<file path="src/rtl/wb_pkg.sv">
// Shared types and constants for the writeback-port arbiter.
package wb_pkg;
    localparam int REG_ADDR_W = 6;
    localparam int DATA_W     = 32;
    localparam logic [REG_ADDR_W-1:0] X0_ADDR = 6'h00;

    typedef struct packed {
        logic [REG_ADDR_W-1:0] addr;
        logic [DATA_W-1:0]     data;
    } wb_req_t;
endpackage

</file>
<file path="src/rtl/wb_arbiter_if.sv">
// Writeback bus bundle: pipeline WB request, late-result push, register-file port.
// master = requester/register-file side, slave = the arbiter.
interface wb_arbiter_if;
    import wb_pkg::*;

    logic                  pipe_wb_en;
    logic [REG_ADDR_W-1:0] pipe_wb_addr;
    logic [DATA_W-1:0]     pipe_wb_data;
    logic                  pipe_hold;
    logic                  late_valid;
    logic                  late_ready;
    logic [REG_ADDR_W-1:0] late_addr;
    logic [DATA_W-1:0]     late_data;
    logic                  rf_wb_en;
    logic [REG_ADDR_W-1:0] rf_wb_addr;
    logic [DATA_W-1:0]     rf_wb_data;

    modport master (
        output pipe_wb_en, pipe_wb_addr, pipe_wb_data, late_valid, late_addr, late_data,
        input  pipe_hold, late_ready, rf_wb_en, rf_wb_addr, rf_wb_data
    );
    modport slave (
        input  pipe_wb_en, pipe_wb_addr, pipe_wb_data, late_valid, late_addr, late_data,
        output pipe_hold, late_ready, rf_wb_en, rf_wb_addr, rf_wb_data
    );
endinterface

</file>
<file path="src/rtl/wb_fifo.sv">
// Late-result FIFO. DEPTH must be a power of two so pointers wrap naturally.
// Push while full and pop while empty are ignored.
module wb_fifo
    import wb_pkg::*;
#(
    parameter int DEPTH = 4
) (
    input  logic                   clk,
    input  logic                   rst_n,
    input  logic                   push,
    input  wb_req_t                push_data,
    input  logic                   pop,
    output wb_req_t                head,
    output logic                   full,
    output logic                   empty,
    output logic [$clog2(DEPTH):0] count
);
    localparam int AW = $clog2(DEPTH);

    wb_req_t       mem [DEPTH];
    logic [AW-1:0] wr_ptr, rd_ptr;
    logic          do_push, do_pop;

    assign full    = (count == (AW+1)'(DEPTH));
    assign empty   = (count == '0);
    assign do_push = push && !full;
    assign do_pop  = pop && !empty;
    assign head    = mem[rd_ptr];

    // pointer and occupancy bookkeeping
    always_ff @(posedge clk or negedge rst_n) begin
        if (!rst_n) begin
            wr_ptr <= '0;
            rd_ptr <= '0;
            count  <= '0;
        end else begin
            if (do_push) wr_ptr <= wr_ptr + AW'(1);
            if (do_pop)  rd_ptr <= rd_ptr + AW'(1);
            count <= count + (AW+1)'(do_push) - (AW+1)'(do_pop);
        end
    end

    // storage needs no reset; occupancy guards every read
    always_ff @(posedge clk) begin
        if (do_push) mem[wr_ptr] <= push_data;
    end
endmodule

</file>
<file path="src/rtl/wb_arbiter.sv">
// Register-file write-port arbiter: pipeline writeback vs. buffered late results,
// with starvation-forced drains and a 64-entry pending scoreboard for hazards.
// Optional macro WB_BYPASS_EN: a late result may write the port in its arrival
// cycle when nothing else competes.
module wb_arbiter
    import wb_pkg::*;
#(
    parameter int DEPTH      = 4,
    parameter int STARVE_MAX = 8
) (
    input  logic                   clk,
    input  logic                   rst_n,
    input  logic                   bus_stall,
    wb_arbiter_if.slave            bus,
    input  logic                   issue_en,
    input  logic [REG_ADDR_W-1:0]  issue_addr,
    input  logic [REG_ADDR_W-1:0]  rs1_addr,
    input  logic [REG_ADDR_W-1:0]  rs2_addr,
    input  logic [REG_ADDR_W-1:0]  rd_addr,
    input  logic                   rd_we,
    output logic                   hazard_stall,
    output logic [$clog2(DEPTH):0] fifo_count
);
    localparam int CW = $clog2(STARVE_MAX + 1);

    logic [CW-1:0]  cnt, cnt_nxt;
    logic [63:0]    pend, pend_nxt;
    wb_req_t        head, late_req;
    logic           full, empty, pop, push, bypass;
    logic           late_wr;
    logic           wb_en;
    wb_req_t        wb_req;

    assign late_req = '{addr: bus.late_addr, data: bus.late_data};
    assign push     = bus.late_valid && !full && !bypass;
    assign bus.late_ready = !full;

    wb_fifo #(.DEPTH(DEPTH)) u_fifo (
        .clk       (clk),
        .rst_n     (rst_n),
        .push      (push),
        .push_data (late_req),
        .pop       (pop),
        .head      (head),
        .full      (full),
        .empty     (empty),
        .count     (fifo_count)
    );

    // port select: stall > forced drain > pipeline > FIFO drain (> bypass)
    always_comb begin
        pop           = 1'b0;
        bypass        = 1'b0;
        late_wr       = 1'b0;
        wb_en         = 1'b0;
        wb_req        = '0;
        bus.pipe_hold = 1'b0;
        cnt_nxt       = cnt;
        if (bus_stall) begin
            cnt_nxt = cnt;
        end else if (cnt == CW'(STARVE_MAX) && !empty) begin
            pop           = 1'b1;
            wb_req        = head;
            wb_en         = (head.addr != X0_ADDR);
            late_wr       = wb_en;
            bus.pipe_hold = bus.pipe_wb_en;
            cnt_nxt       = '0;
        end else if (bus.pipe_wb_en) begin
            wb_req  = '{addr: bus.pipe_wb_addr, data: bus.pipe_wb_data};
            wb_en   = 1'b1;
            cnt_nxt = empty ? '0 : cnt + CW'(1);
        end else if (!empty) begin
            pop     = 1'b1;
            wb_req  = head;
            wb_en   = (head.addr != X0_ADDR);
            late_wr = wb_en;
            cnt_nxt = '0;
        end
`ifdef WB_BYPASS_EN
        else if (bus.late_valid && cnt < CW'(STARVE_MAX)) begin
            bypass  = 1'b1;
            wb_req  = late_req;
            wb_en   = (late_req.addr != X0_ADDR);
            late_wr = wb_en;
            cnt_nxt = '0;
        end
`endif
    end

    assign bus.rf_wb_en   = wb_en;
    assign bus.rf_wb_addr = wb_en ? wb_req.addr : '0;
    assign bus.rf_wb_data = wb_en ? wb_req.data : '0;

    // scoreboard update: clear on late write, then set on issue so set wins
    always_comb begin
        pend_nxt = pend;
        if (late_wr) pend_nxt[wb_req.addr] = 1'b0;
        if (issue_en && issue_addr != X0_ADDR) pend_nxt[issue_addr] = 1'b1;
    end

    // starvation counter and scoreboard registers
    always_ff @(posedge clk or negedge rst_n) begin
        if (!rst_n) begin
            cnt  <= '0;
            pend <= '0;
        end else begin
            cnt  <= cnt_nxt;
            pend <= pend_nxt;
        end
    end

    assign hazard_stall = pend[rs1_addr] | pend[rs2_addr] | (rd_we & pend[rd_addr]);
endmodule

</file>
<file path="src/flat_wrapper.sv">
// flat-port wrapper written by rule: the top's interface ports become plain ports
module wb_arbiter_flat import wb_pkg::*;
#(
    parameter int DEPTH      = 4,
    parameter int STARVE_MAX = 8
)
  (clk, rst_n, bus_stall, issue_en, issue_addr, rs1_addr, rs2_addr, rd_addr, rd_we, hazard_stall, fifo_count, bus_pipe_wb_en, bus_pipe_wb_addr, bus_pipe_wb_data, bus_late_valid, bus_late_addr, bus_late_data, bus_pipe_hold, bus_late_ready, bus_rf_wb_en, bus_rf_wb_addr, bus_rf_wb_data);
  wb_arbiter_if bus_i ();
  input  logic clk;
  input  logic rst_n;
  input  logic bus_stall;
  input  logic issue_en;
  input  logic [REG_ADDR_W-1:0] issue_addr;
  input  logic [REG_ADDR_W-1:0] rs1_addr;
  input  logic [REG_ADDR_W-1:0] rs2_addr;
  input  logic [REG_ADDR_W-1:0] rd_addr;
  input  logic rd_we;
  output logic hazard_stall;
  output logic [$clog2(DEPTH):0] fifo_count;
  input wire logic [$bits(bus_i.pipe_wb_en)-1:0] bus_pipe_wb_en;
  input wire logic [$bits(bus_i.pipe_wb_addr)-1:0] bus_pipe_wb_addr;
  input wire logic [$bits(bus_i.pipe_wb_data)-1:0] bus_pipe_wb_data;
  input wire logic [$bits(bus_i.late_valid)-1:0] bus_late_valid;
  input wire logic [$bits(bus_i.late_addr)-1:0] bus_late_addr;
  input wire logic [$bits(bus_i.late_data)-1:0] bus_late_data;
  output wire logic [$bits(bus_i.pipe_hold)-1:0] bus_pipe_hold;
  output wire logic [$bits(bus_i.late_ready)-1:0] bus_late_ready;
  output wire logic [$bits(bus_i.rf_wb_en)-1:0] bus_rf_wb_en;
  output wire logic [$bits(bus_i.rf_wb_addr)-1:0] bus_rf_wb_addr;
  output wire logic [$bits(bus_i.rf_wb_data)-1:0] bus_rf_wb_data;
  assign bus_i.pipe_wb_en = bus_pipe_wb_en;
  assign bus_i.pipe_wb_addr = bus_pipe_wb_addr;
  assign bus_i.pipe_wb_data = bus_pipe_wb_data;
  assign bus_i.late_valid = bus_late_valid;
  assign bus_i.late_addr = bus_late_addr;
  assign bus_i.late_data = bus_late_data;
  assign bus_pipe_hold = bus_i.pipe_hold;
  assign bus_late_ready = bus_i.late_ready;
  assign bus_rf_wb_en = bus_i.rf_wb_en;
  assign bus_rf_wb_addr = bus_i.rf_wb_addr;
  assign bus_rf_wb_data = bus_i.rf_wb_data;
  wb_arbiter #(.DEPTH(DEPTH), .STARVE_MAX(STARVE_MAX)) u_core (.clk(clk), .rst_n(rst_n), .bus_stall(bus_stall), .bus(bus_i), .issue_en(issue_en), .issue_addr(issue_addr), .rs1_addr(rs1_addr), .rs2_addr(rs2_addr), .rd_addr(rd_addr), .rd_we(rd_we), .hazard_stall(hazard_stall), .fifo_count(fifo_count));
endmodule
</file>
<file path="config.mk">
export PLATFORM = asap7
export DESIGN_NAME = wb_arbiter_flat
export DESIGN_NICKNAME = d
export VERILOG_FILES = /design/src/rtl/wb_pkg.sv /design/src/rtl/wb_arbiter_if.sv /design/src/rtl/wb_fifo.sv /design/src/rtl/wb_arbiter.sv /design/src/flat_wrapper.sv
export SDC_FILE = /design/constraint.sdc
export NUM_CORES = 1
export LEC_CHECK = 0
export BUFFER_PORTS_ARGS = -buffer_cell BUFx2_ASAP7_75t_R
export CAP_MARGIN = 10
export CORE_ASPECT_RATIO = 1.4
export CORE_MARGIN = 1
export CORE_UTILIZATION = 50
export CORNER = BC
export DETAILED_ROUTE_END_ITERATION = 10
export PLACE_DENSITY = 0.71
export SLEW_MARGIN = 10
export SYNTH_ARGS = -nofsm -noshare
export SYNTH_HDL_FRONTEND = slang
export SYNTH_HIERARCHICAL = 1
export SYNTH_MINIMUM_KEEP_SIZE = 0
export SYNTH_SLANG_ARGS = --single-unit
</file>
<file path="constraint.sdc">
# times in ps, capacitances in fF
create_clock -name clk -period 370 [get_ports clk]
set_input_delay 74 -clock clk [delete_from_list [all_inputs] [get_ports clk]]
set_output_delay 74 -clock clk [all_outputs]
set_load 1 [all_outputs]
</file>
==> flow_metrics.env, run 1 <==
export IMPL_comb_power_share_pct=50.4
export IMPL_vias=14823
export IMPL_clockRootBuffer="BUFx8"
export IMPL_cellPowerDensity_nw_per_um2=25100
export IMPL_rows=87
export IMPL_first_iter_violations=387
export IMPL_hold_buffers=0
export IMPL_wl_m3_microns=2500
export IMPL_instances_no_fill=1987
export IMPL_slew_headroom_pct=60.2
export IMPL_area_growth_pct=8.65
export IMPL_clkPwrFrac_pct=11.5
export IMPL_drive_gt1_share_pct=30.0
export IMPL_power_share_sequential_pct=38.1
export IMPL_clk_pin_slew_ps=19
export IMPL_cp_end_kind="output port"
export IMPL_leakage_nw=129
export IMPL_dr_pass1_iters=4
export IMPL_status="finished with violations"
export IMPL_hold_class="input port to flip-flop"
export IMPL_startpoint="u_core/u_fifo/rd_ptr[1]"
export IMPL_dieWidth_microns=18.9
export IMPL_reg2reg_depth=11
export IMPL_core_sq_um=394
export IMPL_dp_final_hpwl_microns=3490
export IMPL_p_switching_mw=1.98
export IMPL_clock_latency_ps=63
export IMPL_place_port_buffers=151
export IMPL_async_flop_share_pct=32.7
export IMPL_ios=152
export IMPL_worstPathMaxFanout=19
export IMPL_max_cap_violations=0
export IMPL_tns_ps=-1014
export IMPL_diodes=0
export IMPL_worst_pin_slew_ps=127
export IMPL_yosysSeqAreaShare_pct=36.3
export IMPL_die_h_microns=25.6
export IMPL_grt_pass1_wl_microns=7050
export IMPL_grt_pass1_vias=13606
export IMPL_cp_arrival_ps=329
export IMPL_rsz0062_at_grt="yes"
export IMPL_p_int_mw=3.44
export IMPL_grt_max_degree=51
export IMPL_cts_path_max_buffers=3
export IMPL_dr_wl_m4_microns=407
export IMPL_final_cell_area_sq_um=216
export IMPL_netlist_area_sq_um=199
export IMPL_vias_per_cell=7.46
export IMPL_failed_checks="setup timing"
export IMPL_finalWeightedCongestion=0.610
export IMPL_crit_buf_inv=3
export IMPL_drc_errors=0
export IMPL_startpoint_type="flip-flop"
export IMPL_final_util_pct=54.9
export IMPL_synth_cells=1641
export IMPL_r2r_start="u_core/u_fifo/count[0]"
export IMPL_postSynthAreaPerCell_sq_um=0.121
export IMPL_reg2reg_setup_slack_ps=55
export IMPL_crit_required_ps=296
export IMPL_final_nets=1915
export IMPL_wl_m2_microns=1560
export IMPL_fmax_mhz=2480
export IMPL_worstSetupPathType="flip-flop to output port"
export IMPL_grt_overflow=0
export IMPL_ant_nets=0
export IMPL_die_area_sq_um=483
export IMPL_critPathSlowestCell="DFFASRHQNx1"
export IMPL_placed_cell_area_sq_um=211
export IMPL_cts_inserted_buffers=12
export IMPL_grt_use_total_pct=11.3
export IMPL_ys_ff_latch=226
export IMPL_path_depth=9
export IMPL_crit_family="simple AND/OR/NAND/NOR gates"
export IMPL_hold_worst_slack_ps=26.6
export IMPL_ys_warn_count=34
export IMPL_wire_per_inst_microns=2.33
export IMPL_cts_tree="done"
export IMPL_cts_sinks=226
export IMPL_ir_drop_v=0.00754
export IMPL_final_max_slew_violation_count=0
export IMPL_cp_endpoint="bus_rf_wb_data[3]"
export IMPL_clock_skew_final_ps=6.83
export IMPL_cp_slowest_stage_delay_ps=53
export IMPL_start_util_pct=50.5
export IMPL_htree_num_levels=1
export IMPL_dp_cells=1961
export IMPL_swShare_pct=36.5
export IMPL_period_share_pct=109
export IMPL_wirelength_microns=4630
export IMPL_synth_cell_type_count=36
export IMPL_period_needed_ps=403
export IMPL_ys_flop_type="DFFHQNx1"
export IMPL_hold_viol=0
export IMPL_setup_slack_ps=-32.6
export IMPL_setup_viol=33
export IMPL_reg2reg_to="u_core/u_fifo/count[2]"
export IMPL_crit_path_cell_trace="BUFx4, OA211x2, AO21x1, OR4x1, OR3x1, OA21x2, BUFx6f, AND2x2, BUFx2"
[worst min-delay path by stage]
stage | from | endpoint | slack, ps | cells after the start
floorplan | u_core/cnt[2] | u_core/cnt[2] | 41 | 1
global placement | u_core/cnt[2] | u_core/cnt[2] | 43 | 1
detailed placement | u_core/cnt[2] | u_core/cnt[2] | 44 | 1
CTS | bus_late_data[1] | u_core/u_fifo/mem[3][1] | 26 | 2
global route | bus_late_data[22] | u_core/u_fifo/mem[1][22] | 24 | 2
finish | bus_late_data[4] | u_core/u_fifo/mem[1][4] | 27 | 2
[synthesized netlist by cell type, types with 2 or more instances]
cell         instances  area share [%]
NOR2x1             171             7.5
OR4x1               11            0.56
XOR2x2               2            0.16
DFFASRHQNx1         74              14
NAND2x1            147             6.5
BUFx4f               3            0.18
OR3x1               32             1.4
BUFx2               62             2.3
OA211x2            139             8.1
BUFx12f              7            0.92
AND4x1               8            0.41
BUFx6f              18             1.3
AND2x2              98             4.3
AND5x1               2            0.12
AOI21x1             27             1.6
BUFx3               36             1.6
OA21x2              23             1.2
TIEHIx1              2           0.044
AND3x1              62             2.7
OR2x2                7            0.31
OR5x1                7            0.41
DFFHQNx1           152              22
XNOR2x2              5            0.40
AO21x1             302              13
INVx1              155             3.4
INVx2                3           0.088
OAI21x1             38             2.2
OA22x2               2            0.15
AO21x2              32             1.6
AO32x1               8            0.47
[layer usage]
layer  up-vias  track usage (%)  share of wire [%]
M7           -                0                  0
M2        8052             22.0                 34
M6           0                0                  0
M1        5793                -                  -
M3         830             27.0                 54
M5           4             2.66                3.6
M4         144             2.83                8.8
[metrics by stage]
| stage | worst slack [ps] | power, mW |
|---|---|---|
| detailed placement | 10.5 | 4.78 |
| CTS | -30.2 | 5.41 |
| finish | -32.6 | 5.43 |
| global route | -41.1 | 5.59 |
| floorplan | 38.7 | 4.50 |
| global placement | 11.5 | 4.76 |
[cell type report]
cell class | count | area [sq um]
tie cells | 74 | 3.24
multi-input cells | 1129 | 107
fillers | 2231 | 178
clock inverters | 4 | 0.365
repair buffers | 206 | 17.0
flip-flops and latches | 226 | 72.4
inverters | 158 | 6.97
clock buffers | 16 | 3.99
well taps | 174 | 5.07
[cells by family (layout without fill, tap and decap cells)]
kind of cell / Yosys count / in the layout / synth area share [%]
compound gates: 574 / 574 / 28.9
xor+xnor: 7 / 7 / 0.563
fa+ha+maj: 1 / 1 / 0.102
buf+inv: 284 / 384 / 9.75
flops: 226 / 226 / 36.3
other cells: 2 / 74 / 0.0439
simple gates: 547 / 547 / 24.4
[power groups by stage]
| stage | Clock [mW] | Sequential, mW | Combinational (mW) |
|---|---|---|---|
| 2_1_floorplan | 0 | 2.06 | 2.44 |
| 4_1_cts | 0.628 | 2.07 | 2.72 |
| 3_5_place_dp | 0 | 2.10 | 2.69 |
| 3_3_place_gp | 0 | 2.09 | 2.67 |
| 6_report | 0.623 | 2.07 | 2.74 |
| 5_1_grt | 0.651 | 2.09 | 2.85 |
[state kept, by name (all words and copies together), names as in the netlist]
signal	count
u_core/cnt	4
u_core/pend	63
u_core/u_fifo/wr_ptr	2
u_core/u_fifo/count	3
u_core/u_fifo/mem	152
u_core/u_fifo/rd_ptr	2
[placed cells by master (no fill, tap or decap), types with 3 or more instances in the layout]
master | netlist | layout
AND2x2 | 98 | 98
AND3x1 | 62 | 61
AND4x1 | 8 | 8
AO21x1 | 302 | 301
AO21x2 | 32 | 33
AO32x1 | 8 | 8
AOI21x1 | 27 | 27
BUFx16f | 0 | 10
BUFx2 | 62 | 152
BUFx3 | 36 | 34
BUFx4f | 3 | 3
BUFx6f | 18 | 17
BUFx8 | 0 | 3
DFFASRHQNx1 | 74 | 74
DFFHQNx1 | 152 | 152
INVx1 | 155 | 154
INVx2 | 3 | 4
NAND2x1 | 147 | 146
NOR2x1 | 171 | 171
OA211x2 | 139 | 139
OA21x2 | 23 | 23
OAI21x1 | 38 | 38
OR2x2 | 7 | 7
OR3x1 | 32 | 32
OR4x1 | 11 | 11
OR5x1 | 7 | 7
TIEHIx1 | 2 | 74
XNOR2x2 | 5 | 5
[timing repair]
item / CTS / global route
setup buffers: 2 / 2
resized for setup: 8 / 3
gates cloned: 2 / 0
pin swaps: 0 / 0
endpoints found under the setup margin: 38 / 34
Power figures use the tool's default switching activity.
==> run 2, diff against run 1 <==
==> constraint.sdc (replaced) <==
# times in ps, capacitances in fF
create_clock -name clk -period 387 [get_ports clk]
set_input_delay 77.4 -clock clk [delete_from_list [all_inputs] [get_ports clk]]
set_output_delay 77.4 -clock clk [all_outputs]
set_load 1 [all_outputs]
==> run 2 against run 1 <==
  * The run still ends with setup timing unresolved
  * Count of clock-buffer cells in the layout rose by 4
  * Sequential share of layout area barely moved
  * Final cell count shrank 0.60%
  * Wire length grew 0.58%
  * Largest cell class unchanged
  * Combinational power down 5%
  * Non-clock buffer count is 14 lower
  * Power is 3.2% lower
  * First-iteration DRC count fell by 11%
  * Worst hold slack better by 2.2 ps
==> flow_metrics.env, run 2 (synthesized netlist as in run 1, its figures left out) <==
export IMPL_leakage_nw=129
export IMPL_finalWeightedCongestion=0.631
export IMPL_final_cell_area_sq_um=216
export IMPL_place_port_buffers=151
export IMPL_dieWidth_microns=18.9
export IMPL_grt_use_total_pct=11.4
export IMPL_drive_gt1_share_pct=29.4
export IMPL_die_h_microns=25.6
export IMPL_tns_ps=-748
export IMPL_cp_end_kind="output port"
export IMPL_swShare_pct=36.2
export IMPL_wire_per_inst_microns=2.36
export IMPL_setup_viol=33
export IMPL_rows=87
export IMPL_die_area_sq_um=483
export IMPL_hold_viol=0
export IMPL_htree_num_levels=1
export IMPL_dr_wl_m4_microns=376
export IMPL_cellPowerDensity_nw_per_um2=24300
export IMPL_grt_max_degree=102
export IMPL_ios=152
export IMPL_max_cap_violations=0
export IMPL_final_util_pct=54.8
export IMPL_setup_slack_ps=-33.3
export IMPL_status="finished with violations"
export IMPL_clock_skew_final_ps=8.18
export IMPL_wirelength_microns=4650
export IMPL_cts_inserted_buffers=13
export IMPL_clockRootBuffer="BUFx8"
export IMPL_ant_nets=0
export IMPL_final_max_slew_violation_count=0
export IMPL_diodes=0
export IMPL_period_needed_ps=420
export IMPL_clock_latency_ps=65
export IMPL_dp_final_hpwl_microns=3500
export IMPL_vias_per_cell=7.47
export IMPL_power_share_sequential_pct=37.8
export IMPL_hold_worst_slack_ps=28.8
export IMPL_layout_commonest_cell="AO21x1"
export IMPL_p_int_mw=3.35
export IMPL_p_switching_mw=1.90
export IMPL_wl_m2_microns=1580
export IMPL_failed_checks="setup timing"
export IMPL_largestRegisters="u_core/u_fifo/mem x152, u_core/pend x63, u_core/cnt x4"
export IMPL_largest_register_ffs=152
export IMPL_drc_errors=0
export IMPL_vias=14745
export IMPL_crit_required_ps=310
export IMPL_area_growth_pct=8.55
export IMPL_cp_arrival_ps=343
export IMPL_grt_overflow=0
export IMPL_worstPathMaxFanout=101
export IMPL_final_nets=1902
export IMPL_rsz0062_at_grt="yes"
export IMPL_worstSetupPathType="flip-flop to output port"
export IMPL_core_sq_um=394
export IMPL_worst_pin_slew_ps=171
export IMPL_n_fill_cell=2169
export IMPL_cts_path_max_buffers=3
export IMPL_placed_cell_area_sq_um=210
export IMPL_grt_pass1_vias=13676
export IMPL_dr_pass1_iters=4
export IMPL_regMostFlops="u_core/u_fifo/mem"
export IMPL_first_iter_violations=346
export IMPL_startpoint_type="flip-flop"
export IMPL_period_share_pct=109
export IMPL_mostFrequentLayoutCells="302 x AO21x1, 171 x NOR2x1, 154 x BUFx2"
export IMPL_cts_sinks=226
export IMPL_clkPwrFrac_pct=12.4
export IMPL_comb_power_share_pct=49.7
export IMPL_ir_drop_v=0.00780
export IMPL_clk_pin_slew_ps=15
export IMPL_slew_headroom_pct=46.6
export IMPL_hold_class="input port to flip-flop"
export IMPL_wl_m3_microns=2530
export IMPL_start_util_pct=50.5
export IMPL_cts_tree="done"
export IMPL_fmax_mhz=2380
export IMPL_grt_pass1_wl_microns=7080
==> run 2: changes by cell type in the layout (fill, tap and decap cells not counted), moves of 2 or more <==
cell    before  now
BUFx12       0    2
BUFx2      152  154
INVx5        2    0
BUFx3       34   21
==> run 2: critical path, cell delays in order (launching register included) <==
cell and delay (ps):
DFFASRHQNx1 50, BUFx10 26, BUFx24 25, OA211x2 52
AO21x1 16, AND3x1 13, AO21x1 16, AND2x2 13
BUFx2 13
==> run 2: timing repair <==
item / in CTS / in global routing
hold endpoints to repair: 0 / 0
cloned: 0 / 2
pin swaps: 0 / 1
setup endpoints to repair: 33 / 36
resized for setup: 8 / 2
setup buffers: 0 / 2
hold buffers: 0 / 0
==> run 2: final timing paths <==
kind | start | end | slack (ps) | depth (start not counted)
setup / recovery | u_core/u_fifo/rd_ptr[1] | bus_rf_wb_data[15] | -33 | 8
hold / removal | bus_late_data[1] | u_core/u_fifo/mem[3][1] | 29 | 2
setup reg to reg | u_core/u_fifo/count[0] | u_core/u_fifo/count[2] | 77 | 10
hold reg to reg | u_core/cnt[2] | u_core/cnt[2] | 44 | 1
max in group asynchronous | rst_n | u_core/pend[28] | 268 | 2
min in group asynchronous | rst_n | u_core/cnt[0] | 31 | 1
==> run 2: through the flow <==
step | instances | setup WS, ps | power (mW)
after global routing | 1975 | -30.3 | 5.41
after detailed placement | 1949 | 17.2 | 4.58
after CTS | 1971 | -15.9 | 5.23
after floorplan | 1713 | 52.2 | 4.30
after global placement | 1949 | 17.5 | 4.56
final | 1975 | -33.3 | 5.25
==> run 2: metal layers <==
layer	part of all wire [%]	GRT usage (%)
M4	8.1	2.50
M3	54	26.9
M7	0	0
M2	34	22.4
M6	0	0
M5	3.5	2.88
==> run 2: layout make-up <==
cell class                 instances  area (sq um)  share of cell area (%)
timing repair buffer             192          16.0                    7.41
clock buffer                      20          4.71                    2.18
clock inverter                     2         0.467                   0.216
inverter                         158          6.98                    3.23
multi-input combinational       1129           107                    49.7
tap                              174          5.07                    2.35
sequential                       226          72.4                    33.5
tie                               74          3.24                    1.50
==> run 2: power by group through the flow <==
stage	clock network (mW)	registers, mW	logic (mW)
final	0.652	1.99	2.61
after global routing	0.679	2.01	2.72
after CTS	0.655	1.98	2.59
after detailed placement	0	2.01	2.57
after global placement	0	2.01	2.55
after floorplan	0	1.97	2.34
==> run 3, diff against run 2 <==
--- a/config.mk
+++ b/config.mk
@@ -7,7 +7,7 @@
 export LEC_CHECK = 0
 export BUFFER_PORTS_ARGS = -buffer_cell BUFx2_ASAP7_75t_R
 export CAP_MARGIN = 10
-export CORE_ASPECT_RATIO = 1.4
+export CORE_ASPECT_RATIO = 1.2
 export CORE_MARGIN = 1
 export CORE_UTILIZATION = 50
 export CORNER = BC
==> run 3 against run 2 <==
  * The flow still finishes with violations (setup timing)
  * Power increased by 0.98%
  * Combinational power increased by 2%
  * Fmax rose by 2.6%
  * Sequential power barely moved
  * Critical path depth is 1 higher
  * Sequential share of layout area decreased by 0.23 points
  * Highest routed layer unchanged
  * Via count up 2.3%
  * Die area fell by 0.16%
  * Final area up 0.68%
  * Clock power grew 1%
  * Core utilization rose by 0.74 points
==> flow_metrics.env, run 3 (synthesized netlist as in run 1, its figures left out) <==
export IMPL_setup_slack_ps=-22.8
export IMPL_largestRegisters="u_core/u_fifo/mem x152, u_core/pend x63, u_core/cnt x4"
export IMPL_drive_gt1_share_pct=29.9
export IMPL_cts_tree="done"
export IMPL_hold_class="input port to flip-flop"
export IMPL_die_area_sq_um=483
export IMPL_wl_m2_microns=1640
export IMPL_clock_latency_ps=65
export IMPL_clk_pin_slew_ps=18
export IMPL_rsz0062_at_grt="yes"
export IMPL_worstSetupPathType="flip-flop to output port"
export IMPL_first_iter_violations=314
export IMPL_final_cell_area_sq_um=218
export IMPL_ios=152
export IMPL_reg2reg_depth=11
export IMPL_worst_pin_slew_ps=134
export IMPL_fmax_mhz=2440
export IMPL_startpoint_type="flip-flop"
export IMPL_hold_viol=0
export IMPL_regMostFlops="u_core/u_fifo/mem"
export IMPL_rows=80
export IMPL_status="finished with violations"
export IMPL_vias=15091
export IMPL_mostFrequentLayoutCells="302 x AO21x1, 171 x NOR2x1, 154 x INVx1"
export IMPL_tns_ps=-487
export IMPL_period_needed_ps=410
export IMPL_finalWeightedCongestion=0.647
export IMPL_htree_num_levels=1
export IMPL_dr_pass1_iters=4
export IMPL_grt_max_degree=81
export IMPL_cp_arrival_ps=332
export IMPL_grt_overflow=0
export IMPL_placed_cell_area_sq_um=210
export IMPL_crit_required_ps=310
export IMPL_dieWidth_microns=20.2
export IMPL_area_growth_pct=9.29
export IMPL_cts_path_max_buffers=3
export IMPL_ant_nets=0
export IMPL_cp_end_kind="output port"
export IMPL_grt_use_total_pct=11.6
export IMPL_final_max_slew_violation_count=0
export IMPL_setup_viol=32
export IMPL_dr_wl_m4_microns=402
export IMPL_clockRootBuffer="BUFx8"
export IMPL_min_path_cells=2
export IMPL_grt_pass1_wl_microns=7200
export IMPL_leakage_nw=131
export IMPL_cts_sinks=226
export IMPL_ir_drop_v=0.00721
export IMPL_largest_register_ffs=152
export IMPL_dp_final_hpwl_microns=3410
export IMPL_wire_per_inst_microns=2.39
export IMPL_vias_per_cell=7.64
export IMPL_max_cap_violations=0
export IMPL_diodes=0
export IMPL_final_nets=1917
export IMPL_period_share_pct=106
export IMPL_wl_m3_microns=2470
export IMPL_cellPowerDensity_nw_per_um2=24300
export IMPL_layout_commonest_cell="AO21x1"
export IMPL_worstPathMaxFanout=80
export IMPL_drc_errors=0
export IMPL_clock_skew_final_ps=7.39
export IMPL_place_port_buffers=151
export IMPL_start_util_pct=50.8
export IMPL_wirelength_microns=4720
export IMPL_dpl_worst_slack_ps=19.9
export IMPL_cts_inserted_buffers=13
export IMPL_grt_pass1_vias=13824
export IMPL_failed_checks="setup timing"
export IMPL_core_sq_um=392
export IMPL_slew_headroom_pct=58.1
export IMPL_die_h_microns=23.9
==> run 3: cell type report <==
type | count | area (sq um)
Fill cell | 2148 | 174
Multi-Input combinational cell | 1131 | 108
Sequential cell | 226 | 72.4
Timing Repair Buffer | 205 | 17.5
Inverter | 158 | 6.97
Tap cell | 160 | 4.67
Clock buffer | 19 | 4.58
Tie cell | 74 | 3.24
Clock inverter | 3 | 0.656
==> run 3: where the power goes <==
group | leakage, nW | internal (mW) | switching (mW) | total [mW]
Sequential | 33.0 | 1.63 | 0.360 | 1.99
Clock | 4.88 | 0.336 | 0.323 | 0.659
Combinational | 93.1 | 1.41 | 1.24 | 2.66
Total | 131 | 3.37 | 1.93 | 5.30
==> run 3: final timing paths <==
kind / to / slack (ps) / startpoint
worst min-delay path: u_core/u_fifo/mem[2][1] / 28 / bus_late_data[1]
worst min register to register: u_core/cnt[2] / 44 / u_core/cnt[2]
worst max-delay path: bus_rf_wb_data[18] / -23 / u_core/u_fifo/rd_ptr[1]
min in group asynchronous: u_core/cnt[0] / 30 / rst_n
max in group asynchronous: u_core/pend[63] / 270 / rst_n
worst max register to register: u_core/u_fifo/mem[1][13] / 79 / u_core/u_fifo/count[1]
==> run 3: worst max-delay path, cell delays in order (launching register included) <==
cell and delay, ps:
DFFASRHQNx1 47, BUFx10 24, BUFx12f 15, BUFx8 26, OA211x2 45, AO21x1 17, AND3x1 15, AO21x1 17
AND2x2 14, BUFx2 13
==> run 3: stage by stage <==
stage / cells / hold slack, ps / util, % / total power [mW]
floorplan: 1713 / 40.7 / - / 4.30
global placement: 1939 / 43.0 / 53.6 / 4.53
detailed placement: 1939 / 43.1 / 53.6 / 4.56
CTS: 1976 / 27.7 / 55.5 / 5.29
global route: 1976 / 24.9 / 55.6 / 5.46
finish: 1976 / 28.4 / 55.6 / 5.30
==> run 3: routing by layer <==
layer	vias to the layer above	part of all wire, %	global-route usage (%)
M7	-	0	0
M6	0	0	0
M5	0	4.4	3.35
M4	156	8.5	1.95
M3	994	52	26.0
M2	8139	35	24.8
M1	5802	-	-
==> run 3: timing repair <==
| item | CTS | global route |
|---|---|---|
| pin swaps | 20 | 6 |
| cloned | 4 | 0 |
| resized for setup | 32 | 5 |
| setup buffers | 11 | 0 |
| setup endpoints to repair | 34 | 34 |
| hold buffers | 0 | 0 |
